### src/rtl/pattern_player.sv
// Pattern player: walks a circular range of pattern buffers, latches each selected buffer
// into shadow registers and streams its bytes over a valid/ready interface.
module pattern_player #(
   parameter int unsigned buffer_size  = 22,
   parameter int unsigned buffer_width = 8,
   parameter int unsigned no_bufs      = 8
) (
   input  logic                                clk,
   input  logic                                rst,
   input  logic                                start,
   input  logic                                stop,
   input  logic [2:0]                          first_buf,
   input  logic [2:0]                          last_buf,
   input  logic [7:0]                          loops,
   input  logic [buffer_size*buffer_width-1:0] current_buffer,
   output logic [no_bufs-1:0]                  buffer_select,
   output logic [buffer_width-1:0]             pat_out,
   output logic                                pat_valid,
   input  logic                                pat_ready,
   output logic [4:0]                          byte_idx,
   output logic                                busy,
   output logic                                done
);

   localparam logic [4:0] LastByte = 5'(buffer_size - 1);
   localparam logic [2:0] LastBuf  = 3'(no_bufs - 1);

   typedef enum logic [1:0] {StIdle, StSelect, StLoad, StPlay} state_e;

   state_e                            r_state;
   state_e                            w_state_next;
   logic [buffer_size*buffer_width-1:0] r_shadow;
   logic [4:0]                        r_byte_idx;
   logic [2:0]                        r_buf_idx;
   logic [2:0]                        r_first_buf;
   logic [2:0]                        r_last_buf;
   logic [7:0]                        r_loop;
   logic                              r_stop_pend;
   logic                              r_done;

   logic       w_xfer;
   logic       w_stop_req;
   logic       w_last_byte;
   logic       w_last_buf;
   logic       w_last_pass;
   logic [2:0] w_buf_inc;

   // In PLAY the beat is always valid, so a transfer is simply ready while playing.
   assign w_xfer      = (r_state == StPlay) && pat_ready;
   assign w_stop_req  = stop || r_stop_pend;
   assign w_last_byte = (r_byte_idx == LastByte);
   assign w_last_buf  = (r_buf_idx == r_last_buf);
   assign w_last_pass = (r_loop == 8'd1);
   assign w_buf_inc   = (r_buf_idx == LastBuf) ? 3'd0 : r_buf_idx + 3'd1;

   // State register
   always_ff @(posedge clk) begin
      if (rst) begin
         r_state <= StIdle;
      end else begin
         r_state <= w_state_next;
      end
   end

   // Next-state decode
   always_comb begin
      w_state_next = r_state;
      case (r_state)
         StIdle: begin
            if (start && !stop) w_state_next = StSelect;
         end
         StSelect: begin
            w_state_next = stop ? StIdle : StLoad;
         end
         StLoad: begin
            w_state_next = stop ? StIdle : StPlay;
         end
         StPlay: begin
            // A stalled beat defers any stop until it has been accepted.
            if (w_xfer) begin
               if (w_stop_req) begin
                  w_state_next = StIdle;
               end else if (w_last_byte) begin
                  w_state_next = (w_last_buf && w_last_pass) ? StIdle : StSelect;
               end
            end
         end
         default: w_state_next = StIdle;
      endcase
   end

   // Outputs decoded from state and datapath registers
   always_comb begin
      busy          = (r_state != StIdle);
      pat_valid     = (r_state == StPlay);
      byte_idx      = r_byte_idx;
      done          = r_done;
      pat_out       = r_shadow[r_byte_idx*buffer_width +: buffer_width];
      buffer_select = '0;
      buffer_select[r_buf_idx] = 1'b1;
   end

   // Datapath: range/loop bookkeeping, shadow capture, byte stepping, done and stop latch
   always_ff @(posedge clk) begin
      if (rst) begin
         r_shadow    <= '0;
         r_byte_idx  <= '0;
         r_buf_idx   <= '0;
         r_first_buf <= '0;
         r_last_buf  <= '0;
         r_loop      <= '0;
         r_stop_pend <= 1'b0;
         r_done      <= 1'b0;
      end else begin
         r_done      <= (r_state != StIdle) && (w_state_next == StIdle);
         r_stop_pend <= (r_state == StPlay) && !w_xfer && w_stop_req;
         case (r_state)
            StIdle: begin
               if (w_state_next == StSelect) begin
                  r_buf_idx   <= first_buf;
                  r_first_buf <= first_buf;
                  r_last_buf  <= last_buf;
                  r_loop      <= loops;
               end
            end
            StLoad: begin
               if (w_state_next == StPlay) begin
                  r_shadow   <= current_buffer;
                  r_byte_idx <= '0;
               end
            end
            StPlay: begin
               if (w_xfer) begin
                  if (w_state_next == StSelect) begin
                     r_buf_idx <= w_last_buf ? r_first_buf : w_buf_inc;
                     // A zero count means endless playback, so it never decrements.
                     if (w_last_buf && (r_loop != 8'd0)) r_loop <= r_loop - 8'd1;
                  end else if (w_state_next == StPlay) begin
                     r_byte_idx <= r_byte_idx + 5'd1;
                  end
               end
            end
            default: ;
         endcase
      end
   end

endmodule

### config.mk
export PLATFORM = ihp-sg13g2
export DESIGN_NAME = pattern_player
export DESIGN_NICKNAME = d
export VERILOG_FILES = /design/src/rtl/pattern_player.sv
export SDC_FILE = /design/constraint.sdc
export NUM_CORES = 1
export LEC_CHECK = 0
export ABC_AREA = 1
export BUFFER_PORTS_ARGS = -buffer_cell sg13g2_buf_2
export CELL_PAD_IN_SITES_DETAIL_PLACEMENT = 1
export CELL_PAD_IN_SITES_GLOBAL_PLACEMENT = 1
export CORE_MARGIN = 35
export CORE_UTILIZATION = 44
export DETAILED_ROUTE_END_ITERATION = 16
export PLACE_DENSITY = 0.94
export SETUP_SLACK_MARGIN = 0.05
export SLEW_MARGIN = 20
export SYNTH_ARGS = -nofsm -noshare
export SYNTH_HDL_FRONTEND = slang
export SYNTH_SLANG_ARGS = --single-unit
### constraint.sdc
create_clock -name clk -period 1.73 [get_ports clk]
set_input_delay 0.2595 -clock clk [delete_from_list [all_inputs] [get_ports clk]]
set_output_delay 0.2595 -clock clk [all_outputs]
set_load 0.01 [all_outputs]
### ihp-sg13g2_excerpts/config.mk
# Excerpt of ihp-sg13g2/config.mk
# A value set with ?= is a default, which the design's own settings replace.
export DONT_USE_CELLS += \
sg13g2_lgcp_1 \
sg13g2_sighold \
sg13g2_slgcp_1 \
sg13g2_dfrbp_2
export CORE_MARGIN ?= 17.5
export PLACE_DENSITY ?= 0.65
export MIN_ROUTING_LAYER    ?= Metal2
export MAX_ROUTING_LAYER    ?= Metal5
### ihp-sg13g2_excerpts/tech.lef
# Excerpt of ihp-sg13g2/lef/sg13g2_tech.lef
LAYER Metal1
  TYPE ROUTING ;
  DIRECTION HORIZONTAL ;
  PITCH 0.42 ;
  WIDTH 0.16 ;
END Metal1
LAYER Metal2
  TYPE ROUTING ;
  DIRECTION VERTICAL ;
  PITCH 0.48 ;
  WIDTH 0.20 ;
END Metal2
LAYER Metal3
  TYPE ROUTING ;
  DIRECTION HORIZONTAL ;
  PITCH 0.42 ;
  WIDTH 0.20 ;
END Metal3
LAYER Metal4
  TYPE ROUTING ;
  DIRECTION VERTICAL ;
  PITCH 0.48 ;
  WIDTH 0.20 ;
END Metal4
LAYER Metal5
  TYPE ROUTING ;
  DIRECTION HORIZONTAL ;
  PITCH 0.42 ;
  WIDTH 0.20 ;
END Metal5
# Excerpt of ihp-sg13g2/lef/sg13g2_stdcell.lef
SITE CoreSite
  CLASS CORE ;
  SIZE 0.48 BY 3.78 ;
END CoreSite
### ihp-sg13g2_excerpts/setRC.tcl
# Excerpt of ihp-sg13g2/setRC.tcl
# Resistance in kohm and capacitance in pF, per um of wire. Final timing uses extracted values instead.
set_layer_rc -layer Metal2 -resistance 2.53519E-03 -capacitance 1.69121E-04
set_layer_rc -layer Metal3 -resistance 1.54329E-03 -capacitance 1.82832E-04
set_layer_rc -layer Metal4 -resistance 6.31424E-04 -capacitance 1.66454E-04
set_layer_rc -layer Metal5 -resistance 6.84051E-04 -capacitance 8.57431E-05
set_wire_rc -signal -resistance 2.07259E-03 -capacitance 1.73072E-04
set_wire_rc -clock -resistance 2.48603E-03 -capacitance 1.44812E-04
### ihp-sg13g2_excerpts/cells.lib
/* Parts of the Liberty data used for synthesis and timing (excerpt, values as in the source).
   Cells: for some kinds of gate, the type with the most total area after synthesis of the first
   run. It also covers part of the worst setup path after synthesis of the first run. Delay tables
   are given for some arcs of that path, cut to the rows and columns near its slews and loads. Where
   several tables fit an arc's edges, the slowest sets its delay; tables that set no delay on this
   path are left out. Further tables are examples, with their first few index points only.
   Everything else is left out. */
/* ihp-sg13g2/lib/sg13g2_stdcell_typ_1p20V_25C.lib */
library (sg13g2_stdcell_typ_1p20V_25C) {
  delay_model : table_lookup;
  capacitive_load_unit (1,pf);
  leakage_power_unit : "1pW";
  time_unit : "1ns";
  voltage_unit : "1V";
  nom_temperature : 25;
  nom_voltage : 1.2;
  operating_conditions (sg13g2_stdcell_typ_1p20V_25C) {
    process : 1;
    temperature : 25;
    voltage : 1.2;
  }
  lu_table_template (TIMING_DELAY_7x7ds1) {
    variable_1 : input_net_transition;
    variable_2 : total_output_net_capacitance;
  }
  power_lut_template (passive_POWER_7x1ds1) {
    variable_1 : input_transition_time;
  }
  cell (sg13g2_a21oi_1) {
    area : 9.072;
    cell_leakage_power : 114.477;
    pin (Y) {
      direction : "output";
      function : "!((A1*A2)+B1)";
      max_capacitance : 0.3;
      timing () {
        related_pin : "A1";
        timing_sense : negative_unate;
        timing_type : combinational;
        cell_rise (TIMING_DELAY_7x7ds1) {
          index_1 ("0.0186, 0.0966");
          index_2 ("0.001, 0.0234");
          values ( \
            "0.0469102, 0.178703", \
            "0.0726478, 0.211162" \
          );
        }
      }
    }
    pin (A1) {
      direction : "input";
      capacitance : 0.00301392;
    }
    pin (A2) {
      direction : "input";
      capacitance : 0.00304949;
    }
    pin (B1) {
      direction : "input";
      capacitance : 0.00287829;
    }
  }
  cell (sg13g2_buf_2) {
    area : 9.072;
    pin (X) {
      direction : "output";
      function : "A";
      max_capacitance : 0.6;
      timing () {
        related_pin : "A";
        timing_sense : positive_unate;
        timing_type : combinational;
        cell_rise (TIMING_DELAY_7x7ds1) {
          index_1 ("0.0186, 0.0966");
          index_2 ("0.001, 0.0468");
          values ( \
            "0.0560683, 0.126202", \
            "0.0935084, 0.164723" \
          );
        }
      }
    }
    pin (A) {
      direction : "input";
      capacitance : 0.00261926;
    }
  }
  cell (sg13g2_dfrbpq_1) {
    area : 48.9888;
    cell_leakage_power : 510.516;
    pin (Q) {
      direction : "output";
      function : "IQ";
      max_capacitance : 0.3;
    }
    pin (CLK) {
      direction : "input";
      capacitance : 0.00276968;
      internal_power () {
        rise_power (passive_POWER_7x1ds1) {
          index_1 ("0.0186, 0.0966");
          values ( \
            "0.0110468, 0.0106605" \
          );
        }
      }
    }
    pin (D) {
      direction : "input";
      capacitance : 0.00141962;
    }
    pin (RESET_B) {
      direction : "input";
      capacitance : 0.00508666;
    }
    ff (IQ,IQN) {
      clear : "RESET_B'";
      clocked_on : "CLK";
      next_state : "D";
    }
  }
  cell (sg13g2_nand2b_1) {
    area : 9.072;
    pin (Y) {
      direction : "output";
      function : "!(!A_N*B)";
      max_capacitance : 0.3;
      timing () {
        related_pin : "A_N";
        timing_sense : positive_unate;
        timing_type : combinational;
        cell_rise (TIMING_DELAY_7x7ds1) {
          index_1 ("0.0186, 0.0966, 0.174");
          index_2 ("0.001, 0.0234, 0.039");
          values ( \
            "0.0520899, 0.117563, 0.161084", \
            "0.0854411, 0.151485, 0.195193", \
            "0.106475, 0.173123, 0.216762" \
          );
        }
      }
    }
    pin (A_N) {
      direction : "input";
      capacitance : 0.00224218;
    }
    pin (B) {
      direction : "input";
      capacitance : 0.00302537;
    }
  }
  cell (sg13g2_o21ai_1) {
    area : 9.072;
    cell_leakage_power : 126.64;
    pin (Y) {
      direction : "output";
      function : "!((A1+A2)*B1)";
      max_capacitance : 0.3;
      timing () {
        related_pin : "B1";
        timing_sense : negative_unate;
        timing_type : combinational;
        when : "(!A1 * A2)";
        cell_fall (TIMING_DELAY_7x7ds1) {
          index_1 ("0.0186, 0.0966");
          index_2 ("0.001, 0.0234");
          values ( \
            "0.0305325, 0.125421", \
            "0.0513187, 0.164905" \
          );
        }
      }
    }
    pin (A1) {
      direction : "input";
      capacitance : 0.00337155;
    }
    pin (A2) {
      direction : "input";
      capacitance : 0.0033406;
    }
    pin (B1) {
      direction : "input";
      capacitance : 0.00320963;
    }
  }
}
Word level (Yosys, flattened, before mapping)
Index checks and enable logic that the tools add are counted.

word-level totals
  word-level logic and storage cells = 79
  output and inout bits = 24
  register bits after elaboration = 202
  RAM bits = 0
  bits in read-only memories = 0
  memories = 0
  input bits = 195
  bits in latches = 0

operators by class
  add/subtract/negate cells = 3
  multipliers = 0
  bitwise gates (word level) = 0
  reductions and logical operators = 22
  order comparisons = 2
  eq/ne operators = 16
  mux-type cells = 26
  div/mod/pow operators = 0
  shifts and indexed selects = 1

operators with widths
  kind                                                 number
  indexed part select 176 x 9 -> 8 bit                 1
  two-way mux 8 bit                                    4
  two-way mux 5 bit                                    4
  one-hot mux 8 bit (2 select lines)                   1
  two-way mux 3 bit                                    5
  two-way mux 2 bit                                    6
  one-hot mux 5 bit (2 select lines)                   1
  AND reduction 5 bit                                  2
  equality test 8 x 1 -> 1 bit, second input constant  1
  logical AND 1 bit                                    8
  != test 2 x 1 -> 1 bit, second input constant        4
  one-hot mux 2 bit (4 select lines)                   1
  nonzero test 8 bit                                   1
  subtractor 8 x 1 -> 8 bit, second input constant     1
  equality test 2 bit, second input constant           3
  != test 2 bit, second input constant                 3
  one-hot mux 3 bit (2 select lines)                   1
  nonzero test 2 bit                                   3
  adder 5 x 1 -> 5 bit, second input constant          1
  equality test 5 bit, second input constant           1
  equality test 2 x 1 -> 1 bit, second input constant  2
  logical NOT 2 bit                                    2
  < comparator 3 x 4 -> 1 bit, second input constant   1
  AND reduction 2 bit                                  2
  other kinds (9)                                      11

Depth between registers and ports, before layout
Gate-level depths: netlist of the first run.

  depth after elaboration = 12
  gate-level depth with buffers = 13
  gate-level depth less buffers = 12

Worst setup path after synthesis of the first run
Ideal clock, no wire load.

  path kind = register -> output
  start point = reg r_byte_idx[0] (netlist: byte_idx[0])
  end point = out pat_out[6]
  buffers on the path = 3
  slack = 0.437 ns
  cell stages (with the launch flop) = 10
  required time = 1.470 ns
  data arrival time = 1.033 ns
  cell sequence = dfrbpq_1 buf_2 inv_1 buf_2 buf_1 a21oi_1 o21ai_1 a21o_1 a21oi_1 nand2b_1

on the way
  cells in the longest elaborated chain, start to end = 1

ends and longest elaborated chain
  item                                  RTL line  RTL
  start, declared                       33        logic [4:0] r_byte_idx;
  start signal, assigned                139       r_byte_idx <= r_byte_idx + 5'd1;
  indexed part select 176 x 9 -> 8 bit  98        pat_out = r_shadow[r_byte_idx*buffer_width +: buffer_width];
  end, declared                         17        output logic [buffer_width-1:0] pat_out,

Every way passes these cells.

Worst setup path after layout of the first run
  start point = reg r_byte_idx[1] (netlist: byte_idx[1])
  end point = out pat_out[5]

The elaborated chain is that of the path after synthesis.

The excerpt's cells in the synthesized netlist of the first run
cells by type
  cell type                      number  total area (µm²)
  dfrbpq_1                       202     9,895.7
  a21oi_1                        284     2,576.4
  o21ai_1                        229     2,077.5
  nand2b_1                       21      190.5
  buf_2                          9       81.6
  types not in the excerpt (24)  512     3,923.1
  total                          1,257   18,744.9

Slew, load and delay along the worst setup path after synthesis of the first run
Ideal clock, no wire load.

start of the path
  path kind = register -> output
  clock arrival at the launching flip-flop = 0.0000 ns

arc by arc
  cell type  pins      edges         input slew (ns)  output load (pF)  cell delay (ns)
  dfrbpq_1   CLK to Q  rise to rise  0.0000           0.0158            0.1903
  buf_2      A to X    rise to rise  0.0738           0.0316            0.1300
  inv_1      A to Y    rise to fall  0.0756           0.0048            0.0464
  buf_2      A to X    fall to fall  0.0320           0.0278            0.1034
  buf_1      A to X    fall to fall  0.0548           0.0321            0.1433
  a21oi_1    A2 to Y   fall to rise  0.1060           0.0033            0.0994
  o21ai_1    B1 to Y   rise to fall  0.0667           0.0028            0.0517
  a21o_1     A2 to X   fall to fall  0.0435           0.0030            0.1164
  a21oi_1    A1 to Y   fall to rise  0.0286           0.0023            0.0577
  nand2b_1   A_N to Y  rise to rise  0.0568           0.0100            0.0948

at the end point
  data arrival time = 1.0334 ns
  required time = 1.4705 ns
  slack = 0.4370 ns

==> reports/metrics.yaml, run 1 <==
run_status: "finished with violations"
violations: "negative setup slack"
cts_tree: "built"
synth_cells: 1257
hp-start: "current_buffer[93]"
ys_seq_area_share_pct: 52.8
p_total_mw: 11.2
die_height_um: 276
dieArea_um2: 76400
hold_end: "r_shadow[93]"
rows: 53
yosysTopAreaCellShare_pct: 52.8
grt_pass1_wl_mm: 83.9
p_sw_mw: 1.85
cp_data_arrival_time_ns: 1.56
grt_max_degree: 9
syn2layout_area_growth_pct: 29.8
dr.pass1.iters: 5
critPathRequiredTime_ns: 1.47
wl_metal4_mm: 3.44
fmax_ghz: 0.549
wl_metal2_mm: 30.9
root_buffer: "buf_8"
grt_overflow_total: 0
placedCellCount: 1729
start_util_pct: 45.4
drv_fanout: 0
yosys_most_used_dff: "dfrbpq_1"
pin_count: 219
path_clk_slew_ns: 0.03
cap_violations: 0
holdPathStages: 3
clock_sinks: 202
antenna_found_initial: 0
core_area_um2: 41300
synthTopCellsByArea: "dfrbpq_1, a21oi_1, o21ai_1"
rsz0062_at_grt: "yes"
final_area_um2: 24300
multi_input_area_um2: 6870
yosysUniqueCellTypes: 29
grt_use_total_pct: 9.67
post-route-util_pct: 59.0
reg2reg_depth: 10
seq_power_share_pct: 58.1
combPwrFrac_pct: 6.2
vias: 10611
cts_inserted_buffers: 31
rr_startpoint: "byte_idx[1]"
setup_viol: 8
nets: 1964
relSlewSlack_pct: 89.8
layout_setup_ws_ns: -0.0918
swShare_pct: 16.4
synth_top_area_cell: "dfrbpq_1"
synth.avg_cell_area_um2: 14.9
ir_worst_vdd_uv: 11400
fill_cells: 2910
cts.path.max_buffers: 3
crit_path_max_fanout: 8
routed_wl_mm: 58.5
ant_nets: 0
hpwlAfterDp_mm: 46.7
viasPerCell: 5.99
worst_slew_pin_slew_ns: 0.256
yosys_warnings: 1
layout_min_cycle_time_ns: 1.82
clkPwrFrac_pct: 35.7
netlist_area_um2: 18700
drive_above_1_share_pct: 18.6
htreeDepth: 2
power_density_nw_per_um2: 462
place_area_um2: 22600
die_w_um: 276
p_int_mw: 9.39
first_global_vias: 10826
post_layout_nonfiller_instances: 1770
port_buffers: 218
dr.first_iter.drc_count: 837
startpoint_type: "flop"
drc: 0
finalCritPeriodShare_pct: 105
critPathCaptureType: "output port"
clock_skew_ns: 0.00976
hold_viol: 0
diodes: 0
wl_metal3_mm: 24.2
wire_per_inst_um: 33.1
path_class: "flop to output port"
ff2ff_setup_slack_ns: 0.13
r2r-end: "r_loop[4]"
power_leakage_nw: 990
num_tap_cells: 0
insertion_delay_ns: 0.30
ys_ff_latch: 202
slew_violations: 0
regArea_um2: 9900
hold_path_class: "input port to flop"
gp_congestion: 0.539
-- Yosys cell counts (3+ instances only) --
cell and n:
a21o_1 10, a21oi_1 284, a221oi_1 3, a22oi_1 38, and2_1 3, buf_1 82, buf_2 9, buf_4 4
buf_8 3, dfrbpq_1 202, inv_1 212, nand2_1 47, nand2_2 6, nand2b_1 21, nand3_1 18, nand3b_1 14
nand4_1 6, nor2_1 33, nor2_2 3, nor2b_1 4, nor3_1 13, o21ai_1 229, xnor2_1 5
-- layout by cell type (no fill, tap or decap), drive strengths merged --
cell / synthesis / layout
a21o: 10 / 10
a21oi: 284 / 284
a221oi: 3 / 3
a22oi: 38 / 38
and2: 3 / 3
and3: 1 / 1
buf: 99 / 411
dfrbpq: 202 / 202
inv: 215 / 215
nand2: 53 / 53
nand2b: 21 / 21
nand3: 18 / 18
nand3b: 14 / 14
nand4: 6 / 6
nor2: 36 / 36
nor2b: 6 / 6
nor3: 13 / 13
o21ai: 229 / 229
tiehi: 1 / 202
xnor2: 5 / 5
-- worst max-delay path: stages, from the launching register on --
cell      delay, ns
dfrbpq_2       0.21
inv_2          0.04
nor2_2         0.11
buf_2          0.12
buf_8          0.08
a22oi_1        0.11
a21oi_1        0.10
nand3b_1       0.10
nand3_1        0.19
nand2b_1       0.08
buf_2          0.11
-- per-stage QoR --
step                      TNS (ns)  setup slack, ns  hold WS (ns)
after detailed placement         0           0.0932         0.289
after global placement           0            0.141         0.280
after global routing         -1.46           -0.218        0.0818
after floorplan                  0            0.437         0.269
final                       -0.495          -0.0918         0.118
after CTS                   -0.471          -0.0832        0.0932
-- cell families after synthesis --
group                  Yosys count  synth area share, %
AO/OA/AOI/OAI                  564                 27.9
buffers and inverters          314                 10.9
flip-flops                     202                 52.8
AND/OR/NAND/NOR                171                 7.98
XOR/XNOR                         5                0.387
other                            1               0.0387
-- area by class of cell --
| class | instances | share of cell area, % |
|---|---|---|
| clock buffer | 34 | 5.89 |
| inverter | 215 | 4.94 |
| sequential | 202 | 40.7 |
| timing repair buffer | 377 | 14.2 |
| tie | 202 | 6.03 |
| multi-input combinational | 740 | 28.3 |
-- state kept, by name (all words and copies together), names as in the netlist --
register	flops
r_buf_idx	3
r_loop	8
r_stop_pend	1
r_shadow	176
r_first_buf	3
r_state	2
done	1
r_last_buf	3
byte_idx	5
-- repair_timing --
action / CTS / global route
gates resized for setup: 40 / 22
pin swaps: 14 / 20
setup buffers: 3 / 5
endpoints found under the setup margin: 8 / 11
hold buffers: 0 / 0
-- power groups by stage --
stage | logic (mW) | registers [mW] | clock network [mW]
after global routing | 0.779 | 6.53 | 4.19
final | 0.702 | 6.53 | 4.01
after global placement | 0.628 | 6.57 | 0
after floorplan | 0.375 | 6.56 | 0
after detailed placement | 0.656 | 6.58 | 0
after CTS | 0.674 | 6.53 | 4.04
-- worst max-delay path by stage --
stage,from,to,slack (ns)
CTS,byte_idx[1],pat_out[3],-0.08
finish,byte_idx[1],pat_out[5],-0.09
global route,byte_idx[1],pat_out[7],-0.22
global placement,byte_idx[1],pat_out[6],0.14
detailed placement,byte_idx[1],pat_out[4],0.09
floorplan,byte_idx[0],pat_out[6],0.44
-- metal layers --
layer	GRT usage, %	up-vias	part of all wire, %
Metal5	0	-	0
Metal1	-	5200	-
Metal2	24.7	4991	53
Metal3	14.3	420	41
Metal4	0.837	0	5.9
(Power assumes the default switching activity.)
==> run 2: changes to the inputs <==
--- a/config.mk
+++ b/config.mk
@@ -13,7 +13,7 @@
 export CORE_UTILIZATION = 44
 export DETAILED_ROUTE_END_ITERATION = 16
 export PLACE_DENSITY = 0.94
-export SETUP_SLACK_MARGIN = 0.05
+export SETUP_SLACK_MARGIN = 0.2
 export SLEW_MARGIN = 20
 export SYNTH_ARGS = -nofsm -noshare
 export SYNTH_HDL_FRONTEND = slang
==> reports/metrics.yaml, run 2 (synthesis results as in run 1) <==
tns_ns: -0.492  # +0.00285 ns
rsz0062_at_grt: "yes"
critPathCaptureType: "output port"
path_class: "flop to output port"
regMostFlops: "r_shadow"
slew_violations: 0  # unchanged
startpoint_type: "flop"
cp_slowest_cell: "buf_1"
path_delay_family: "simple AND/OR/NAND/NOR gates"
drv_fanout: 0  # unchanged
critPathRequiredTime_ns: 1.47  # about the same
power_density_nw_per_um2: 461  # -0.21%
ff2ff_setup_slack_ns: 0.25  # +0.12 ns
fill_cells: 2909  # -0.034%
largest_reg_flops: 176  # unchanged
cp_data_arrival_time_ns: 1.56  # about the same
violations: "negative setup slack"
cts_hold_buffers: 0  # unchanged
dr.first_iter.drc_count: 805  # -3.8%
post_layout_nonfiller_instances: 1778  # +0.45%
die_height_um: 276  # unchanged
insertion_delay_ns: 0.30  # about the same
wire_per_inst_um: 33.2  # +0.54%
cpPeakStageDelay_ns: 0.22  # about the same
port_buffers: 218  # unchanged
hold_path_class: "input port to flop"
grt_overflow_total: 0  # unchanged
relSlewSlack_pct: 89.8  # about the same
hold_end: "r_shadow[141]"
hold_viol: 0  # unchanged
rr_startpoint: "byte_idx[1]"
layout_common_cells: "a21oi_1, buf_2, o21ai_1"
ir_worst_vdd_uv: 11300  # -0.20%
finalCritPeriodShare_pct: 105  # -0.23 points
worst_slew_pin_slew_ns: 0.257  # +0.000329 ns
ant_nets: 0  # unchanged
gp_congestion: 0.539  # unchanged
path_buf_inv: 2  # -2
dieArea_um2: 76400  # unchanged
power_leakage_nw: 985  # -0.59%
run_status: "finished with violations"
fmax_ghz: 0.550  # +0.22%
pin_count: 219  # unchanged
syn2layout_area_growth_pct: 30.2
grt_use_total_pct: 9.70  # +0.025 points
num_tap_cells: 0  # unchanged
reg2reg_depth: 10  # unchanged
rows: 53  # unchanged
holdWs_ns: 0.118  # +0.0000260 ns
path_clk_slew_ns: 0.03  # about the same
root_buffer: "buf_8"
cts_tree: "built"
clock_skew_ns: 0.0120  # +0.00221 ns
vias: 10668  # +0.54%
grt_max_degree: 9  # unchanged
placedCellCount: 1729  # unchanged
diodes: 0  # unchanged
drc: 0  # unchanged
cts_inserted_buffers: 31  # unchanged
cts.path.max_buffers: 3  # unchanged
hpwlAfterDp_mm: 46.7  # unchanged
crit_path_max_fanout: 8  # unchanged
viasPerCell: 6.00  # about the same
routed_wl_mm: 59.1  # +0.99%
cap_violations: 0  # unchanged
layout_commonest_cell: "a21oi_1"
core_area_um2: 41300  # unchanged
layout_min_cycle_time_ns: 1.82  # -0.00393 ns
antenna_found_initial: 0  # unchanged
p_total_mw: 11.3  # +0.14%
layout_setup_ws_ns: -0.0878  # +0.00393 ns
holdPathStages: 3  # unchanged
drive_above_1_share_pct: 19.3  # +0.70 points
die_w_um: 276  # unchanged
nets: 1972  # +0.41%
r2r-end: "r_loop[2]"
first_global_vias: 10849  # +0.21%
dr.pass1.iters: 5  # unchanged
path_cells: "nand2_2, nor2_1, buf_1, a22oi_1, nand3b_1, nand3_1, nand2b_1, buf_2"
grt_pass1_wl_mm: 84.1  # +0.25%
start_util_pct: 45.4  # unchanged
htreeDepth: 2  # unchanged
clock_sinks: 202  # unchanged
hp-start: "current_buffer[141]"
setup_viol: 8  # unchanged
==> run 2: cell count changes in the layout (fill, tap and decap cells not counted), sizes merged <==
cell,before,now
buf,411,419
==> run 2: how the worst max path moves through the flow <==
stage           startpoint    endpoint  slack [ns]  cells after the start
4_1_cts        byte_idx[1]  pat_out[3]       -0.08                     10
6_report       byte_idx[1]  pat_out[5]       -0.09                      8
3_5_place_dp   byte_idx[1]  pat_out[4]        0.09                      9
3_3_place_gp   byte_idx[1]  pat_out[6]        0.14                      9
5_1_grt        byte_idx[1]  pat_out[5]       -0.20                      8
2_1_floorplan  byte_idx[0]  pat_out[6]        0.44                      9
==> run 2: final cells by class <==
type	count	area [um2]	share of cell area, %
Inverter	215	1200	4.92
Multi-Input combinational cell	740	6870	28.2
Timing Repair Buffer	385	3530	14.5
Tie cell	202	1470	6.01
Sequential cell	202	9900	40.6
Clock buffer	34	1430	5.87
==> run 2: routing by layer <==
layer / routed length, um / track usage [%] / vias to the layer above
Metal2: 30600 / 24.8 / 5012
Metal3: 24200 / 14.3 / 451
Metal5: 48 / 0 / -
Metal1: - / - / 5202
Metal4: 4270 / 0.848 / 3
==> run 2: power breakdown <==
group | internal [mW] | switching [mW]
logic | 0.291 | 0.421
clock network | 2.63 | 1.38
registers | 6.48 | 0.0504
total | 9.40 | 1.86
==> run 2: repair_timing <==
item	CTS	global route
endpoints found under the setup margin	14	36
pin swaps	15	22
setup buffers	5	10
resized for setup	41	31
==> run 2: metrics by stage <==
| stage | area, um2 | setup slack (ns) | utilization [%] |
|---|---|---|---|
| 2_1_floorplan | 20200 | 0.437 | - |
| 3_3_place_gp | 22500 | 0.141 | 54.6 |
| 3_5_place_dp | 22600 | 0.0932 | 54.7 |
| 4_1_cts | 24200 | -0.0832 | 58.7 |
| 5_1_grt | 24400 | -0.203 | 59.2 |
| 6_report | 24400 | -0.0878 | 59.2 |
==> run 2: worst register-to-register path: cells and delay by family, from the launching register on <==
family	cells	stage delay, ns
AO/OA/AOI/OAI	1	0.18
flip-flops	1	0.20
AND/OR/NAND/NOR	7	0.74
buffers and inverters	2	0.21
==> run 3: changes to the inputs <==
--- a/config.mk
+++ b/config.mk
@@ -13,6 +13,7 @@
 export CORE_UTILIZATION = 44
 export DETAILED_ROUTE_END_ITERATION = 16
 export PLACE_DENSITY = 0.94
+export REMOVE_ABC_BUFFERS = 1
 export SETUP_SLACK_MARGIN = 0.2
 export SLEW_MARGIN = 20
 export SYNTH_ARGS = -nofsm -noshare
==> reports/metrics.yaml, run 3 (synthesis results as in run 1) <==
critPathRequiredTime_ns: 1.47  # about the same
layout_min_cycle_time_ns: 1.80  # -0.0178 ns
clock_skew_ns: 0.0172  # +0.00518 ns
layout_commonest_cell: "a21oi_1"
path_cells: "inv_2, nor2_2, buf_2, nand2_2, inv_4, buf_16, a22oi_1, nand3b_1, nand3_1, nand2b_1, buf_2"
worst_slew_pin_slew_ns: 0.285  # +0.0279 ns
layout_common_cells: "a21oi_1, buf_2, o21ai_1"
place_area_um2: 22600  # +0.21%
root_buffer: "buf_8"
dr.pass1.iters: 5  # unchanged
viasPerCell: 6.15  # +2.5%
num_tap_cells: 0  # unchanged
multi_input_area_um2: 6950  # +1.1%
hold_viol: 0  # unchanged
post-route-util_pct: 60.6  # +1.4 points
clkPwrFrac_pct: 35.9  # +0.2 points
grt_use_total_pct: 9.97  # +0.27 points
hold_path_class: "input port to flop"
hpwlAfterDp_mm: 45.8  # -2.1%
cp_data_arrival_time_ns: 1.54  # -0.02 ns
grt_pass1_wl_mm: 87.3  # +3.8%
htreeDepth: 2  # unchanged
cts_inserted_buffers: 31  # unchanged
path_clk_slew_ns: 0.03  # about the same
cp_slowest_cell: "dfrbpq_2"
critPathCaptureType: "output port"
cpPeakStageDelay_ns: 0.24  # +0.02 ns
fmax_ghz: 0.556  # +0.99%
cts_tree: "built"
dp_slack_ns: 0.0465  # -0.0467 ns
combPwrFrac_pct: 6.6  # +0.3 points
nets: 1998  # +1.3%
rsz0062_at_grt: "yes"
gp_congestion: 0.550  # +2.1%
layout_setup_ws_ns: -0.0701  # +0.0178 ns
holdWs_ns: 0.111  # -0.00781 ns
drc: 0  # unchanged
grt_max_degree: 9  # unchanged
core_area_um2: 41300  # unchanged
crit_path_max_fanout: 8  # unchanged
diodes: 0  # unchanged
run_status: "finished with violations"
syn2layout_area_growth_pct: 33.3
path_common_cell: "buf_2"
swShare_pct: 17.1  # +0.63 points
relSlewSlack_pct: 88.7  # -1.1 points
die_w_um: 276  # unchanged
insertion_delay_ns: 0.32  # +0.02 ns
routed_wl_mm: 62.1  # +5.1%
power_leakage_nw: 955  # -3.0%
regMostFlops: "r_shadow"
path_delay_family: "simple AND/OR/NAND/NOR gates"
p_sw_mw: 1.94  # +4.7%
grt_overflow_total: 0  # unchanged
dieArea_um2: 76400  # unchanged
cap_violations: 0  # unchanged
fill_cells: 2888  # -0.72%
die_height_um: 276  # unchanged
antenna_found_initial: 0  # unchanged
largest_reg_flops: 176  # unchanged
cts.path.max_buffers: 3  # unchanged
cts_hold_buffers: 0  # unchanged
final_area_um2: 25000  # +2.4%
first_global_vias: 11093  # +2.2%
ir_worst_vdd_uv: 11500  # +1.6%
clock_sinks: 202  # unchanged
path_class: "flop to output port"
finalCritPeriodShare_pct: 104  # -1.0 points
dr.first_iter.drc_count: 743  # -7.7%
startpoint_type: "flop"
p_int_mw: 9.41  # +0.12%
drv_fanout: 0  # unchanged
drive_above_1_share_pct: 20.1  # +0.83 points
seq_power_share_pct: 57.5  # -0.5 points
tns_ns: -0.166  # +0.326 ns
wire_per_inst_um: 34.4  # +3.6%
vias: 11091  # +4.0%
regArea_um2: 9900  # unchanged
pin_count: 219  # unchanged
violations: "negative setup slack"
rows: 53  # unchanged
ant_nets: 0  # unchanged
start_util_pct: 45.4  # unchanged
port_buffers: 218  # unchanged
power_density_nw_per_um2: 454  # -1.5%
path_buf_inv: 5  # +3
setup_viol: 4  # -4
slew_violations: 0  # unchanged
[run 3: cell count changes in the layout (fill, tap and decap cells not counted), sizes merged]
cell,before,now
buf,419,445
[run 3: stage by stage]
step / total power [mW] / cells
after floorplan: 6.95 / 1359
after global placement: 7.21 / 1731
after detailed placement: 7.24 / 1732
after CTS: 11.3 / 1784
after global routing: 11.6 / 1804
final: 11.4 / 1804
[run 3: timing repair]
item | 4_1_cts | 5_1_grt
resized for setup | 83 | 30
setup endpoints to repair | 9 | 54
setup buffers | 18 | 20
pin swaps | 13 | 19
[run 3: cell type report]
cell class | instances | area share, %
inverters | 215 | 4.86
flip-flops and latches | 202 | 39.6
tie cells | 202 | 5.87
clock buffers | 34 | 5.74
multi-input cells | 740 | 27.8
repair buffers | 411 | 16.1
[run 3: per-layer routing]
layer	wire length (um)	global-route usage, %	vias up
Metal1	-	-	5258
Metal2	33300	26.2	5349
Metal3	24800	14.3	484
Metal4	4050	0.709	0
Metal5	0	0	-
[run 3: power by group through the flow]
| stage | Combinational [mW] | Sequential, mW | Clock (mW) |
|---|---|---|---|
| 4_1_cts | 0.688 | 6.52 | 4.06 |
| 6_report | 0.751 | 6.53 | 4.08 |
| 3_3_place_gp | 0.635 | 6.57 | 0 |
| 5_1_grt | 0.819 | 6.53 | 4.24 |
| 3_5_place_dp | 0.664 | 6.58 | 0 |
| 2_1_floorplan | 0.380 | 6.57 | 0 |
[run 3: worst paths after layout]
kind,from,end,slack [ns],cells after the start
setup reg to reg,byte_idx[1],r_loop[5],0.14,14
hold / removal,current_buffer[27],r_shadow[27],0.11,3
hold reg to reg,r_shadow[7],r_shadow[7],0.29,2
setup / recovery,byte_idx[1],pat_out[6],-0.07,11
[run 3: worst min-delay path, delay by kind of cell]
family                 cells  cell delay [ns]
buffers and inverters      2             0.09
AOI/OAI and AO/OA          1             0.05
